===== src/rtl/uart_qsys_st_pkg.sv =====
// Shared types for the UART Qsys master return-path stream adapter.
// The package holds the filter FSM state encoding and the packed beat carried through the output buffer.
package uart_qsys_st_pkg;

  localparam int DROP_CNT_W  = 16;
  localparam int BEAT_DATA_W = 8;

  typedef enum logic [1:0] {
    ST_IDLE,
    ST_PASS,
    ST_DROP
  } state_t;

  typedef struct packed {
    logic [BEAT_DATA_W-1:0] data;
    logic                   sop;
    logic                   eop;
  } beat_t;

endpackage


===== src/rtl/uart_qsys_st_skid_reg.sv =====
// One-entry skid buffer in front of a registered output, with ready/valid handshakes on both sides.
// The sink ready is registered, so the skid entry absorbs the one beat that arrives after the output stalls.
module uart_qsys_st_skid_reg
  import uart_qsys_st_pkg::*;
#(
  parameter type T = beat_t
) (
  input  logic clk,
  input  logic reset,
  input  logic in_valid,
  input  T     in_beat,
  output logic in_ready,
  output logic out_valid,
  output T     out_beat,
  input  logic out_ready
);

  T     skid_beat;
  logic skid_vld;
  logic rdy_q;
  logic out_vld_q;
  T     out_beat_q;

  logic drain;
  logic out_vld_n;
  logic skid_vld_n;
  logic ld_out_skid;
  logic ld_out_in;
  logic ld_skid;

  // in_valid is qualified by the caller, so it never arrives while the skid entry is occupied.
  always_comb begin
    drain       = ~out_vld_q | out_ready;
    out_vld_n   = out_vld_q;
    skid_vld_n  = skid_vld;
    ld_out_skid = 1'b0;
    ld_out_in   = 1'b0;
    ld_skid     = 1'b0;
    if (skid_vld) begin
      if (drain) begin
        out_vld_n   = 1'b1;
        skid_vld_n  = 1'b0;
        ld_out_skid = 1'b1;
      end
    end else if (in_valid) begin
      if (drain) begin
        out_vld_n = 1'b1;
        ld_out_in = 1'b1;
      end else begin
        skid_vld_n = 1'b1;
        ld_skid    = 1'b1;
      end
    end else if (drain) begin
      out_vld_n = 1'b0;
    end
  end

  always_ff @(posedge clk) begin
    if (reset) begin
      out_vld_q  <= 1'b0;
      skid_vld   <= 1'b0;
      rdy_q      <= 1'b0;
      out_beat_q <= '0;
    end else begin
      out_vld_q <= out_vld_n;
      skid_vld  <= skid_vld_n;
      rdy_q     <= ~skid_vld_n;
      if (ld_out_skid) begin
        out_beat_q <= skid_beat;
      end else if (ld_out_in) begin
        out_beat_q <= in_beat;
      end
    end
  end

  always_ff @(posedge clk) begin
    if (ld_skid) begin
      skid_beat <= in_beat;
    end
  end

  assign in_ready  = rdy_q;
  assign out_valid = out_vld_q;
  assign out_beat  = out_beat_q;

endmodule


===== src/rtl/uart_qsys_master_0_b2p_adapter.sv =====
// Channel-to-packet adapter: forwards whole packets on ACCEPT_CHANNEL, discards every other packet,
// counts dropped packets (saturating) and flags beats that break SOP/EOP framing.
module uart_qsys_master_0_b2p_adapter
  import uart_qsys_st_pkg::*;
#(
  parameter int DATA_W         = 8,
  parameter int CHANNEL_W      = 8,
  parameter int ACCEPT_CHANNEL = 0
) (
  input  logic                  clk,
  input  logic                  reset,
  output logic                  in_ready,
  input  logic                  in_valid,
  input  logic [DATA_W-1:0]     in_data,
  input  logic [CHANNEL_W-1:0]  in_channel,
  input  logic                  in_startofpacket,
  input  logic                  in_endofpacket,
  input  logic                  out_ready,
  output logic                  out_valid,
  output logic [DATA_W-1:0]     out_data,
  output logic                  out_startofpacket,
  output logic                  out_endofpacket,
  output logic [DROP_CNT_W-1:0] drop_count,
  output logic                  framing_err
);

  function automatic logic [DROP_CNT_W-1:0] sat_add(input logic [DROP_CNT_W-1:0] cnt,
                                                    input logic [1:0]            inc);
    logic [DROP_CNT_W:0] sum;
    sum = {1'b0, cnt} + {{(DROP_CNT_W-1){1'b0}}, inc};
    return sum[DROP_CNT_W] ? '1 : sum[DROP_CNT_W-1:0];
  endfunction

  state_t                state;
  state_t                state_n;
  logic                  accept;
  logic                  match;
  logic                  push;
  logic                  err_n;
  logic [1:0]            drop_add;
  logic                  err_q;
  logic [DROP_CNT_W-1:0] drop_cnt_q;
  beat_t                 in_beat;
  beat_t                 out_beat;

  assign accept = in_valid & in_ready;
  assign match  = (in_channel == CHANNEL_W'(ACCEPT_CHANNEL));

  // An SOP always restarts evaluation; abandoning a discarded packet still counts it as dropped,
  // so a mismatched single-beat SOP arriving mid-DROP adds two to the counter.
  always_comb begin
    state_n  = state;
    push     = 1'b0;
    err_n    = 1'b0;
    drop_add = 2'd0;
    if (accept) begin
      if (in_startofpacket) begin
        if (state != ST_IDLE) err_n = 1'b1;
        if (state == ST_DROP) drop_add = drop_add + 2'd1;
        if (match) begin
          push    = 1'b1;
          state_n = in_endofpacket ? ST_IDLE : ST_PASS;
        end else begin
          if (in_endofpacket) drop_add = drop_add + 2'd1;
          state_n = in_endofpacket ? ST_IDLE : ST_DROP;
        end
      end else begin
        case (state)
          ST_IDLE: err_n = 1'b1;
          ST_PASS: begin
            push = 1'b1;
            if (in_endofpacket) state_n = ST_IDLE;
          end
          ST_DROP: begin
            if (in_endofpacket) begin
              drop_add = 2'd1;
              state_n  = ST_IDLE;
            end
          end
          default: state_n = ST_IDLE;
        endcase
      end
    end
  end

  always_ff @(posedge clk) begin
    if (reset) begin
      state      <= ST_IDLE;
      err_q      <= 1'b0;
      drop_cnt_q <= '0;
    end else begin
      state      <= state_n;
      err_q      <= err_n;
      drop_cnt_q <= sat_add(drop_cnt_q, drop_add);
    end
  end

  assign in_beat.data = in_data;
  assign in_beat.sop  = in_startofpacket;
  assign in_beat.eop  = in_endofpacket;

  uart_qsys_st_skid_reg #(
    .T(beat_t)
  ) u_skid (
    .clk      (clk),
    .reset    (reset),
    .in_valid (push),
    .in_beat  (in_beat),
    .in_ready (in_ready),
    .out_valid(out_valid),
    .out_beat (out_beat),
    .out_ready(out_ready)
  );

  assign out_data          = out_beat.data;
  assign out_startofpacket = out_beat.sop;
  assign out_endofpacket   = out_beat.eop;
  assign drop_count        = drop_cnt_q;
  assign framing_err       = err_q;

endmodule

===== config.mk =====
export PLATFORM = asap7
export DESIGN_NAME = uart_qsys_master_0_b2p_adapter
export DESIGN_NICKNAME = d
export VERILOG_FILES = /design/src/rtl/uart_qsys_st_pkg.sv /design/src/rtl/uart_qsys_st_skid_reg.sv /design/src/rtl/uart_qsys_master_0_b2p_adapter.sv
export SDC_FILE = /design/constraint.sdc
export NUM_CORES = 1
export LEC_CHECK = 0
export BUFFER_PORTS_ARGS = -buffer_cell BUFx3_ASAP7_75t_R
export CAP_MARGIN = 20
export CORE_ASPECT_RATIO = 1.75
export CORE_MARGIN = 0.5
export CORE_UTILIZATION = 25
export CORNER = WC
export CTS_BUF_LIST = BUFx16f_ASAP7_75t_R
export DETAILED_ROUTE_END_ITERATION = 7
export GPL_TIMING_DRIVEN = 0
export SETUP_SLACK_MARGIN = 15.0
export SYNTH_ARGS = -nofsm -noshare
export SYNTH_HDL_FRONTEND = slang
export SYNTH_SLANG_ARGS = --single-unit

===== constraint.sdc =====
# times in ps, capacitances in fF
create_clock -name clk -period 928 [get_ports clk]
set_input_delay 0 -clock clk [delete_from_list [all_inputs] [get_ports clk]]
set_output_delay 0 -clock clk [all_outputs]
set_load 3 [all_outputs]

* After elaboration in Yosys (flattened, before gate mapping)
Index checks and enable logic that the tools add are counted. W data, S select, Z words.
Operators by class: add/subtract/negate cells 2, equal/unequal tests 4, mux-type cells 37, bitwise operators 5, reduce and logical (&&, ||, !) cells 8
Operators by type and width (count):
- $mux W1 | 23
- $mux W10 | 2
- $mux W2 | 10
- $add A16 B2 Y17 | 1
- $mux W16 | 1
- $logic_not A8 Y1 | 1
- $pmux W2 S2 | 1
- $reduce_bool A2 Y1 | 2
- $reduce_or A2 Y1 | 2
- $ne A3 B1 Y1 const B | 1
- $not A1 Y1 | 3
- $reduce_and A3 Y1 | 1
- $reduce_bool A3 Y1 | 1
- $add A2 B1 Y2 const B | 1
- $eq A2 B1 Y1 const B | 1
- $eq A2 B2 Y1 const B | 1
- $logic_not A2 Y1 | 1
- $ne A2 B2 Y1 const B | 1
- $and A1 B1 Y1 | 1
- $or A1 B1 Y1 | 1
Storage, ports and cells: register bits 42, bits of input ports 22, output and inout bits 29, word-level logic and storage cells 68

* Longest topological paths before layout
Gate-level depths: netlist (run 1).
depth in word-level cells 11, depth in mapped cells 14

* Hierarchy
From an unflattened synthesis (run 1), not the netlist that was laid out.
Unflattened totals: cells, all modules 270, area total of the unflattened synthesis 32.266 µm²
Modules (own cells, without submodules):
- uart_qsys_master_0_b2p_adapter | instances 1, cells an instance 136, area each 16.490 µm², sequential area each 5.540 µm²
- uart_qsys_st_skid_reg | instances 1, cells an instance 134, area each 15.776 µm², sequential area each 6.707 µm²

* Worst setup path before layout (run 1)
No wires, ideal clock.
path type flip-flop to flip-flop, start register state[0], end register drop_cnt_q[12], in the netlist drop_count[12], arrival 647.5 ps, data required time 919.5 ps, setup slack 272.0 ps, cell stages (with the launch flop) 13, path buffers 0, period minus slack after synthesis 656.0 ps, cells stage by stage DFFHQNx1 -> INVx1 -> OA221x2 -> OA21x2 -> OA21x2 -> NAND2x1 -> FAx1 -> INVx1 -> OR5x1 -> OR2x2 -> OR5x1 -> OR4x1 -> AND3x1
On the way: word-level cells in the longest chain between the ends 11
Ends and longest elaborated chain:
- from (decl) | RTL line uart_qsys_master_0_b2p_adapter.sv:34 | state_t state;
- from (signal assigned) | RTL line uart_qsys_master_0_b2p_adapter.sv:92 | state <= state_n;
- $eq A2 B2 Y1 (*) | RTL line uart_qsys_master_0_b2p_adapter.sv:59, uart_qsys_master_0_b2p_adapter.sv:68
- $mux W1 | RTL line uart_qsys_master_0_b2p_adapter.sv:59 | if (state == ST_DROP) drop_add = drop_add + 2'd1;
- $mux W2 | RTL line uart_qsys_master_0_b2p_adapter.sv:57 | if (in_startofpacket) begin
- $mux W2 | RTL line uart_qsys_master_0_b2p_adapter.sv:56 | if (accept) begin
- $add A2 B1 Y2 | RTL line uart_qsys_master_0_b2p_adapter.sv:64 | if (in_endofpacket) drop_add = drop_add + 2'd1;
- $mux W2 | RTL line uart_qsys_master_0_b2p_adapter.sv:64
- $mux W2 | RTL line uart_qsys_master_0_b2p_adapter.sv:60 | if (match) begin
- $mux W2 (*) | RTL line uart_qsys_master_0_b2p_adapter.sv:57
- $mux W2 (*) | RTL line uart_qsys_master_0_b2p_adapter.sv:56
- $add A16 B2 Y17 (*) | RTL line uart_qsys_master_0_b2p_adapter.sv:30 | sum = {1'b0, cnt} + {{(DROP_CNT_W-1){1'b0}}, inc};
- $mux W16 (*) | RTL line uart_qsys_master_0_b2p_adapter.sv:31 | return sum[DROP_CNT_W] ? '1 : sum[DROP_CNT_W-1:0];
- to (signal assigned) | RTL line uart_qsys_master_0_b2p_adapter.sv:94 | drop_cnt_q <= sat_add(drop_cnt_q, drop_add);
- to (decl) | RTL line uart_qsys_master_0_b2p_adapter.sv:42 | logic [DROP_CNT_W-1:0] drop_cnt_q;
Every way passes the cells marked *; elsewhere a longest branch is shown, timed or not. The select of a mux whose other input is x is not followed. A chain may end at the register's enable or synchronous reset.

* Worst setup path in the final report (run 1)
Ends and elaborated chain as after synthesis.

==> results of run 1 <==
final cells by class:
class                      count  area [sq um]
clock inverter                 2         0.117
buffer                        11         0.831
inverter                      42          1.84
sequential                    42          12.2
multi-input combinational    150          16.7
fill                         613          81.0
clock buffer                   6          1.92
timing repair buffer          59          5.02
tap                          108          3.15
worst max-delay path, stage by stage (launching register included):
cell and delay [ps]:
DFFHQNx1 111, INVx1 46, OA221x2 38, OA21x2 29, OA21x2 36, NAND2x1 19
FAx1 54, INVx1 33, OR5x1 97, OR2x2 56, OR5x1 92, OR4x1 63
AND3x1 27
routing by layer:
metal  vias up  wire length [um]  global-route usage, %
M1         955                 -                      -
M2        1273               230                   10.4
M3         103               342                   11.8
M4          23                37                   1.44
M5           0                27                   1.71
M6           0                 0                      0
M7           -                 0                      0
final timing paths:
kind	endpoint	slack [ps]	depth (start not counted)
max	drop_count[12]	221	12
min	u_skid.skid_beat[1]	7	2
max reg2reg	drop_count[12]	221	12
min reg2reg	drop_count[15]	84	1
power by group:
part           internal, mW  switching, mW
Combinational       0.00484        0.00420
Sequential           0.0441       0.000698
Clock                0.0352         0.0174
metrics by stage:
stage | std cells | hold slack (ps) | total power, mW | setup WS [ps]
6_report | 420 | 6.77 | 0.107 | 221
5_1_grt | 420 | 4.86 | 0.109 | 195
4_1_cts | 420 | 5.42 | 0.107 | 218
3_5_place_dp | 402 | 42.7 | 0.0550 | 220
3_3_place_gp | 402 | 42.7 | 0.0549 | 227
2_1_floorplan | 245 | 17.1 | 0.0515 | 272
state kept, by name, indices dropped and copies added, names as in the netlist:
register          flops
drop_count           16
framing_err           1
state                 2
u_skid.in_ready       1
u_skid.out_beat      10
u_skid.out_valid      1
u_skid.skid_beat     10
u_skid.skid_vld       1
cells by family (layout without fill, tap and decap cells):
| family | after synthesis | count (layout) | synth area share, % |
|---|---|---|---|
| AOI/OAI and AO/OA | 64 | 64 | 25.3 |
| xor gates and xnor gates | 11 | 11 | 5.58 |
| adders and majority gates | 1 | 1 | 0.645 |
| buffers and inverters | 53 | 120 | 8.43 |
| DFF | 42 | 42 | 38.7 |
| and+or+nand+nor | 74 | 74 | 21.4 |
cell usage in the layout (no fill, tap or decap), types with 2 or more instances in the layout:
| cell type | instances |
|---|---|
| AND2x2 | 4 |
| NOR2x1 | 6 |
| INVx1 | 42 |
| OR5x1 | 2 |
| AOI21x1 | 14 |
| OR3x1 | 13 |
| BUFx3 | 51 |
| AOI211x1 | 14 |
| OR2x2 | 5 |
| XNOR2x2 | 9 |
| OA21x2 | 18 |
| BUFx16f | 6 |
| INVx2 | 2 |
| AND3x1 | 3 |
| AO21x1 | 5 |
| NAND2x1 | 26 |
| DFFHQNx1 | 42 |
| BUFx2 | 19 |
| XOR2x2 | 2 |
| OR4x1 | 11 |
| OA211x2 | 11 |
| AND4x1 | 3 |
timing repair:
item,in CTS,in global routing
hold buffers,10,0
gates resized for setup,0,0
setup buffers,0,0
endpoints found under the setup margin,0,0
endpoints found under the hold margin,12,0
==> flow_summary_export.csv, run 1 <==
group,metric,value,unit
floorplanning,ioPinCount,51,
clock_network,clk_pin_slew,15,ps
critical_path,critPathArrivalTime,758,ps
sta,setup_viol,0,
synth,ys_top_cells_by_area,"DFFHQNx1, AOI211x1, NAND2x1, INVx1, OA21x2",
sta,setup_tns,0,ps
pwr,power_density,2560,mW/mm^2
sta,finalCriticalPeriod,707,ps
clock_network,cts_max_level,2,
detailed_routing,drc_errors,0,
synth,ys_types,24,
global_routing,grt_max_degree,14,
clock_network,cts_buffers,5,
final_layout,drive_gt1_share,41.0,%
floorplanning,start_util,25.8,%
outcome,run_status,"complete, no violations",
final_layout,area_growth,32.3,%
final_layout,fin_nets,334,
final_layout,post-route-util,34.1,%
clock_network,cts_tree,"built",
clock_network,ctsRootBufferMaster,"BUFx16f",
clock_network,clk_latency,55,ps
synth,synth_top_area_cell,"DFFHQNx1",
final_layout,n_antenna_cell,0,
clock_network,clock-sinks,42,
pwr,p_leak,574,nW
synth,synth_top_area_share,38.7,%
sta,worst_pin_slew,148,ps
synth,ys.flop_type,"DFFHQNx1",
detailed_routing,first_iter_violations,27,
floorplanning,fp.dieW,9.50,um
detailed_routing,via_per_inst,5.60,
sta,relSlewSlack,53.8,%
global_routing,grt_pass1_vias,2256,
synth,syn-num-nets,268,
detailed_routing,wire_per_inst,1.52,um
critical_path,crit_path_max_fanout,7,
place,io_buffers,49,
critical_path,required,979,ps
sta,grt_setup_unrepaired,"false",
sta,max_freq,1420,MHz
clock_network,clk_path_buf_depth,2,
global_routing,gr-total-overflow,0,
synth,ys_ff_latch,42,
min_path,holdCritStartpoint,"in_startofpacket",
sta,hold_violations,0,
run,maxCapViolations,0,
place,place_congestion,0.522,
critical_path,startpoint,"state[0]",
synth,yosysWarnings,1,
synth,ys_top_cells_by_count,"DFFHQNx1, INVx1, NAND2x1",
pwr,max-vdd-ir-drop,1.17,mV
place,placed_cell_area,39.1,sq um
min_path,hold_class,"in2reg",
sta,drv_slew,0,
detailed_routing,wl,637,um
critical_path,end_kind,"flip-flop",
critical_path,regToRegStartpoint,"state[0]",
synth,synth.cell_area,31.6,sq um
synth,avgSynthCellArea,0.129,sq um
floorplanning,rows,54,
final_layout,final_area,41.8,sq um
global_routing,grt_pass1_wl,1010,um
global_routing,grt_use_total,5.27,%
detailed_routing,via_count,2354,
place,hpwl,489,um
critical_path,worstSetupPathType,"reg2reg",
floorplanning,die-area,151,sq um
critical_path,critPathLaunchType,"flip-flop",
synth,async_reset_ff_share,0,%
synth,yosysSeqAreaShare,38.7,%
detailed_routing,ant_nets,0,
detailed_routing,dr.pass1.iters,2,
synth,syn_inst,245,
floorplanning,die_h,15.9,um
floorplanning,core-area,123,sq um
sta,finClkSkew,2.65,ps
sta,fin_crit_sh,76.2,%
No activity file was read; power rests on OpenSTA's default activity.
==> run 2: changes to the inputs <==
- clock period: 928 -> 620 ps (I/O delays scaled with it)
==> run 2 against run 1 <==
Effect of this change: the run now ends with negative setup slack unresolved; highest routed layer unchanged; combinational power rose by 51%; cell count rose by 4.0%; register-to-register slack got worse by 240 ps; critical path type unchanged.
==> flow_summary_export.csv, run 2 (synthesized netlist as in run 1, its figures left out) <==
group,metric,value,unit
floorplanning,die-area,151,sq um
global_routing,grt_max_degree,14,
pwr,max-vdd-ir-drop,1.26,mV
global_routing,grt_use_total,5.49,%
pwr,netSwitchingFraction,22.0,%
clock_network,ctsRootBufferMaster,"BUFx16f",
sta,finalCriticalPeriod,635,ps
critical_path,r2r_slack,-15,ps
floorplanning,rows,54,
final_layout,regArea,12.2,sq um
detailed_routing,first_iter_violations,21,
pwr,p_seq_share,44.1,%
place,hpwl,490,um
clock_network,cts_tree,"built",
critical_path,crit_path_max_fanout,5,
critical_path,regToRegStartpoint,"state[1]",
critical_path,critPathArrivalTime,684,ps
final_layout,mostFrequentLayoutCell,"BUFx3",
sta,relSlewSlack,53.0,%
sta,max_freq,1570,MHz
run,maxCapViolations,0,
outcome,violations,"negative setup slack",
floorplanning,fp.dieW,9.50,um
sta,finClkSkew,3.18,ps
min_path,hold_class,"in2reg",
place,post-place-ws,-72.5,ps
global_routing,grt_pass1_vias,2298,
sta,drv_slew,0,
sta,fin_crit_sh,102,%
clock_network,cts_max_level,2,
critical_path,crit_chain,"BUFx3 -> OA221x2 -> OA21x2 -> OA21x2 -> NAND2x2 -> FAx1 -> INVx1 -> OR5x1 -> OR2x2 -> OR5x1 -> OR4x1 -> AND3x1",
critical_path,critPathCapture,"drop_count[12]",
detailed_routing,via_count,2325,
final_layout,largest_reg_flops,16,
critical_path,worst_path_max_delay_cell,"DFFHQNx1",
critical_path,end_kind,"flip-flop",
pwr,p_int,0.118,mW
final_layout,n_antenna_cell,0,
pwr,power.total,0.152,mW
final_layout,final_cells,437,
detailed_routing,dr.pass1.iters,2,
detailed_routing,ant_nets,0,
sta,setup_viol,2,
final_layout,multi_input_area,16.8,sq um
clock_network,clk_latency,56,ps
pwr,p_clk_share,46.6,%
place,io_buffers,49,
critical_path,slowest_delay,100,ps
detailed_routing,drc_errors,0,
detailed_routing,wire_per_inst,1.49,um
sta,grt_setup_unrepaired,"true",
critical_path,worstSetupPathType,"reg2reg",
sta,setup_ws,-15.1,ps
sta,hold_slack,6.21,ps
final_layout,fin_nets,351,
sta,worst_pin_slew,150,ps
clock_network,clk_pin_slew,16,ps
pwr,p_leak,623,nW
pwr,switchingPower,0.0335,mW
critical_path,r2r_end,"drop_count[12]",
critical_path,r2r_cells,12,
pwr,power_density,3500,mW/mm^2
detailed_routing,wl,650,um
floorplanning,die_h,15.9,um
final_layout,final_cell_mix,"BUFx3, DFFHQNx1, INVx1, BUFx2, NAND2x1",
place,place_congestion,0.533,
critical_path,critPathLaunchType,"flip-flop",
detailed_routing,m2_length,237,um
global_routing,gr-total-overflow,0,
floorplanning,ioPinCount,51,
detailed_routing,wl_m4,36,um
pwr,combPwrFrac,9.4,%
clock_network,clk_path_buf_depth,2,
floorplanning,start_util,25.8,%
floorplanning,core-area,123,sq um
final_layout,area_growth,37.5,%
final_layout,drive_gt1_share,44.7,%
outcome,run_status,"finished, violations left",
critical_path,required,669,ps
place,dp_cells,402,
critical_path,startpoint,"state[1]",
clock_network,cts_buffers,5,
detailed_routing,via_per_inst,5.32,
detailed_routing,wl_m3,353,um
final_layout,n_fill_cell,609,
clock_network,clock-sinks,42,
sta,hold_violations,0,
global_routing,grt_pass1_wl,1040,um
-- run 2: cell count changes in the layout (fill, tap and decap cells not counted), sizes merged --
cell  change
BUF      +16
INV       +1
-- run 2: worst min path at each step --
stage          slack, ps        startpoint  cells past startpoint                   to
2_1_floorplan         17    in_endofpacket                      1  u_skid.skid_beat[0]
3_3_place_gp          43        in_data[1]                      2  u_skid.skid_beat[3]
3_5_place_dp          43        in_data[2]                      2  u_skid.skid_beat[4]
4_1_cts                5  in_startofpacket                      2  u_skid.skid_beat[1]
5_1_grt                6  in_startofpacket                      2  u_skid.skid_beat[1]
6_report               6  in_startofpacket                      2  u_skid.skid_beat[1]
-- run 2: repair_timing --
action,4_1_cts,5_1_grt
pin swaps,7,5
setup buffers,12,5
endpoints found under the setup margin,16,16
gates resized for setup,3,6
hold endpoints to repair,12,0
hold buffers,10,0
-- run 2: area by class of cell --
type | count | area share [%]
flip-flops and latches | 42 | 28.2
multi-input cells | 150 | 38.6
clock buffers | 5 | 3.69
clock inverters | 3 | 0.469
plain buffers | 11 | 2.08
repair buffers | 76 | 15.5
well taps | 108 | 7.24
inverters | 42 | 4.29
-- run 2: power by group through the flow --
stage	sequential [mW]	clock, mW	combinational (mW)
floorplan	0.0687	0	0.00825
global placement	0.0688	0	0.0131
detailed placement	0.0688	0	0.0132
CTS	0.0672	0.0716	0.0144
global route	0.0672	0.0735	0.0150
finish	0.0672	0.0709	0.0143
-- run 2: critical path, delay by kind of cell, from the launching register on --
kind,cells,cell delay (ps)
simple gates,6,318
flops,1,100
compound gates,3,99
buf+inv,2,68
fa+ha+maj,1,44
-- run 2: through the flow --
stage,area (sq um),setup TNS [ps],utilization [%]
global placement,39.2,-506,31.9
global route,43.5,-141,35.4
finish,43.5,-25.0,35.4
floorplan,31.7,-77.4,-
CTS,42.9,-56.7,34.9
detailed placement,39.2,-538,31.9
-- run 2: routing by layer --
layer | vias up | track usage, % | share of wire [%]
M3 | 70 | 12.4 | 54
M4 | 27 | 1.52 | 5.5
M2 | 1239 | 10.5 | 36
M7 | - | 0 | 0
M6 | 0 | 0 | 0
M1 | 989 | - | -
M5 | 0 | 1.91 | 3.5
==> run 3: changes to the inputs <==
- CORE_ASPECT_RATIO: 1.75 -> not set
==> run 3 against run 2 <==
Effect of this change: the run still ends with negative setup slack unresolved; first-iteration DRC count unchanged; sequential share of layout area rose by 0.71 points; clock power increased by 11%; setup slack improved by 7.6 ps; routed wire length is 4.0% lower; die area shrank 0.58%; cell area shrank 2.4%; core utilization down 1.1 points; global-route usage down 0.13 points; count of clock-buffer cells in the layout rose by 1; clock skew hardly changed; combinational power hardly changed; critical path type unchanged; highest routed layer unchanged.
==> flow_summary_export.csv, run 3 (synthesized netlist as in run 1, its figures left out) <==
group,metric,value,unit
outcome,run_status,"finished, violations left",
outcome,violations,"negative setup slack",
final_layout,n_antenna_cell,0,
pwr,max-vdd-ir-drop,1.90,mV
critical_path,cp_num_buf_inv,2,
sta,grt_setup_unrepaired,"true",
detailed_routing,dr.pass1.iters,2,
sta,finClkSkew,3.14,ps
clock_network,clock-sinks,42,
critical_path,crit_chain,"INVx1 -> AND3x1 -> OA21x2 -> OA21x2 -> NAND2x2 -> FAx1 -> INVx1 -> OR5x1 -> OR2x2 -> OR5x1 -> OR4x1 -> AND3x1",
sta,finalCriticalPeriod,628,ps
floorplanning,ioPinCount,51,
place,dp_cells,376,
detailed_routing,via_per_inst,5.76,
pwr,power_density,3770,mW/mm^2
clock_network,cts_tree,"built",
sta,drv_slew,0,
place,io_buffers,49,
final_layout,final_cells,406,
clock_network,ctsRootBufferMaster,"BUFx16f",
critical_path,slowest_delay,97,ps
detailed_routing,ant_nets,0,
global_routing,grt_pass1_wl,1010,um
critical_path,critPathLaunchType,"flip-flop",
critical_path,critPathArrivalTime,677,ps
final_layout,area_growth,34.1,%
final_layout,drive_gt1_share,43.8,%
place,post-place-ws,-57.7,ps
sta,fin_crit_sh,101,%
floorplanning,fp.dieW,12.2,um
floorplanning,start_util,25.6,%
pwr,p_leak,612,nW
place,place_congestion,0.513,
critical_path,worst_path_max_delay_cell,"DFFHQNx1",
pwr,power.total,0.160,mW
sta,hold_slack,4.93,ps
detailed_routing,via_count,2337,
clock_network,clk_path_buf_depth,2,
detailed_routing,first_iter_violations,21,
critical_path,end_kind,"flip-flop",
min_path,hold_class,"in2reg",
clock_network,clk_pin_slew,16,ps
critical_path,required,670,ps
final_layout,post-route-util,34.3,%
final_layout,final_area,42.4,sq um
detailed_routing,wire_per_inst,1.54,um
sta,setup_ws,-7.51,ps
final_layout,mostFrequentLayoutCell,"BUFx3",
global_routing,grt_use_total,5.37,%
floorplanning,core-area,124,sq um
global_routing,gr-total-overflow,0,
global_routing,grt_max_degree,14,
place,placed_cell_area,38.4,sq um
floorplanning,die_h,12.2,um
place,hpwl,451,um
sta,worst_pin_slew,151,ps
final_layout,largest_reg_flops,16,
sta,max_freq,1590,MHz
critical_path,crit_path_max_fanout,5,
final_layout,fin_nets,346,
detailed_routing,wl,624,um
global_routing,grt_pass1_vias,2290,
final_layout,final_cell_mix,"BUFx3, DFFHQNx1, INVx1, BUFx2, NAND2x1",
floorplanning,die-area,150,sq um
floorplanning,rows,41,
clock_network,clk_latency,56,ps
run,maxCapViolations,0,
sta,setup_tns,-8.59,ps
sta,setup_viol,2,
critical_path,critPathTopFamily,"simple AND/OR/NAND/NOR gates",
sta,hold_violations,0,
sta,relSlewSlack,52.7,%
clock_network,cts_max_level,2,
clock_network,cts_buffers,5,
detailed_routing,drc_errors,0,
critical_path,worstSetupPathType,"reg2reg",
## run 3: cell count changes in the layout (fill, tap and decap cells not counted)
cell | before | now
BUFx16f | 5 | 6
BUFx2 | 29 | 27
BUFx12f | 2 | 1
BUFx6f | 2 | 3
BUFx3 | 54 | 51
INVx5 | 1 | 0
## run 3: repair_timing
action,4_1_cts,5_1_grt
resized for setup,5,1
setup buffers,11,1
setup endpoints to repair,15,16
hold buffers,10,0
pin swaps,6,8
endpoints found under the hold margin,12,0
## run 3: worst register-to-register path, stage delays in order, from the launching register on
cell,delay [ps]
DFFHQNx1,97
INVx1,34
AND3x1,42
OA21x2,32
OA21x2,37
NAND2x2,17
FAx1,43
INVx1,26
OR5x1,68
OR2x2,47
OR5x1,89
OR4x1,62
AND3x1,28
## run 3: path summary, 6_finish.rpt
kind,startpoint,endpoint,slack [ps],cells past startpoint
setup / recovery,state[1],drop_count[12],-8,12
hold / removal,in_startofpacket,u_skid.skid_beat[1],5,2
setup reg to reg,state[1],drop_count[12],-8,12
hold reg to reg,drop_count[15],drop_count[15],85,1
## run 3: final cells by class
class | count | area [sq um]
buffer | 11 | 0.904
clock buffer | 6 | 1.92
clock inverter | 2 | 0.117
fill | 607 | 81.3
inverter | 42 | 1.85
multi-input combinational | 150 | 16.8
sequential | 42 | 12.2
tap | 82 | 2.39
timing repair buffer | 71 | 6.23
## run 3: per-layer routing
metal	wire length [um]	vias to the layer above	track usage, %
M7	0	-	0
M6	0	0	0
M5	22	0	1.95
M4	45	26	2.25
M3	291	105	10.2
M2	264	1227	11.9
M1	-	979	-
## run 3: report_power, final
group	switching [mW]	internal, mW	total [mW]
Combinational	0.00637	0.00739	0.0142
Clock	0.0260	0.0526	0.0786
Sequential	0.00102	0.0660	0.0672
Total	0.0333	0.126	0.160
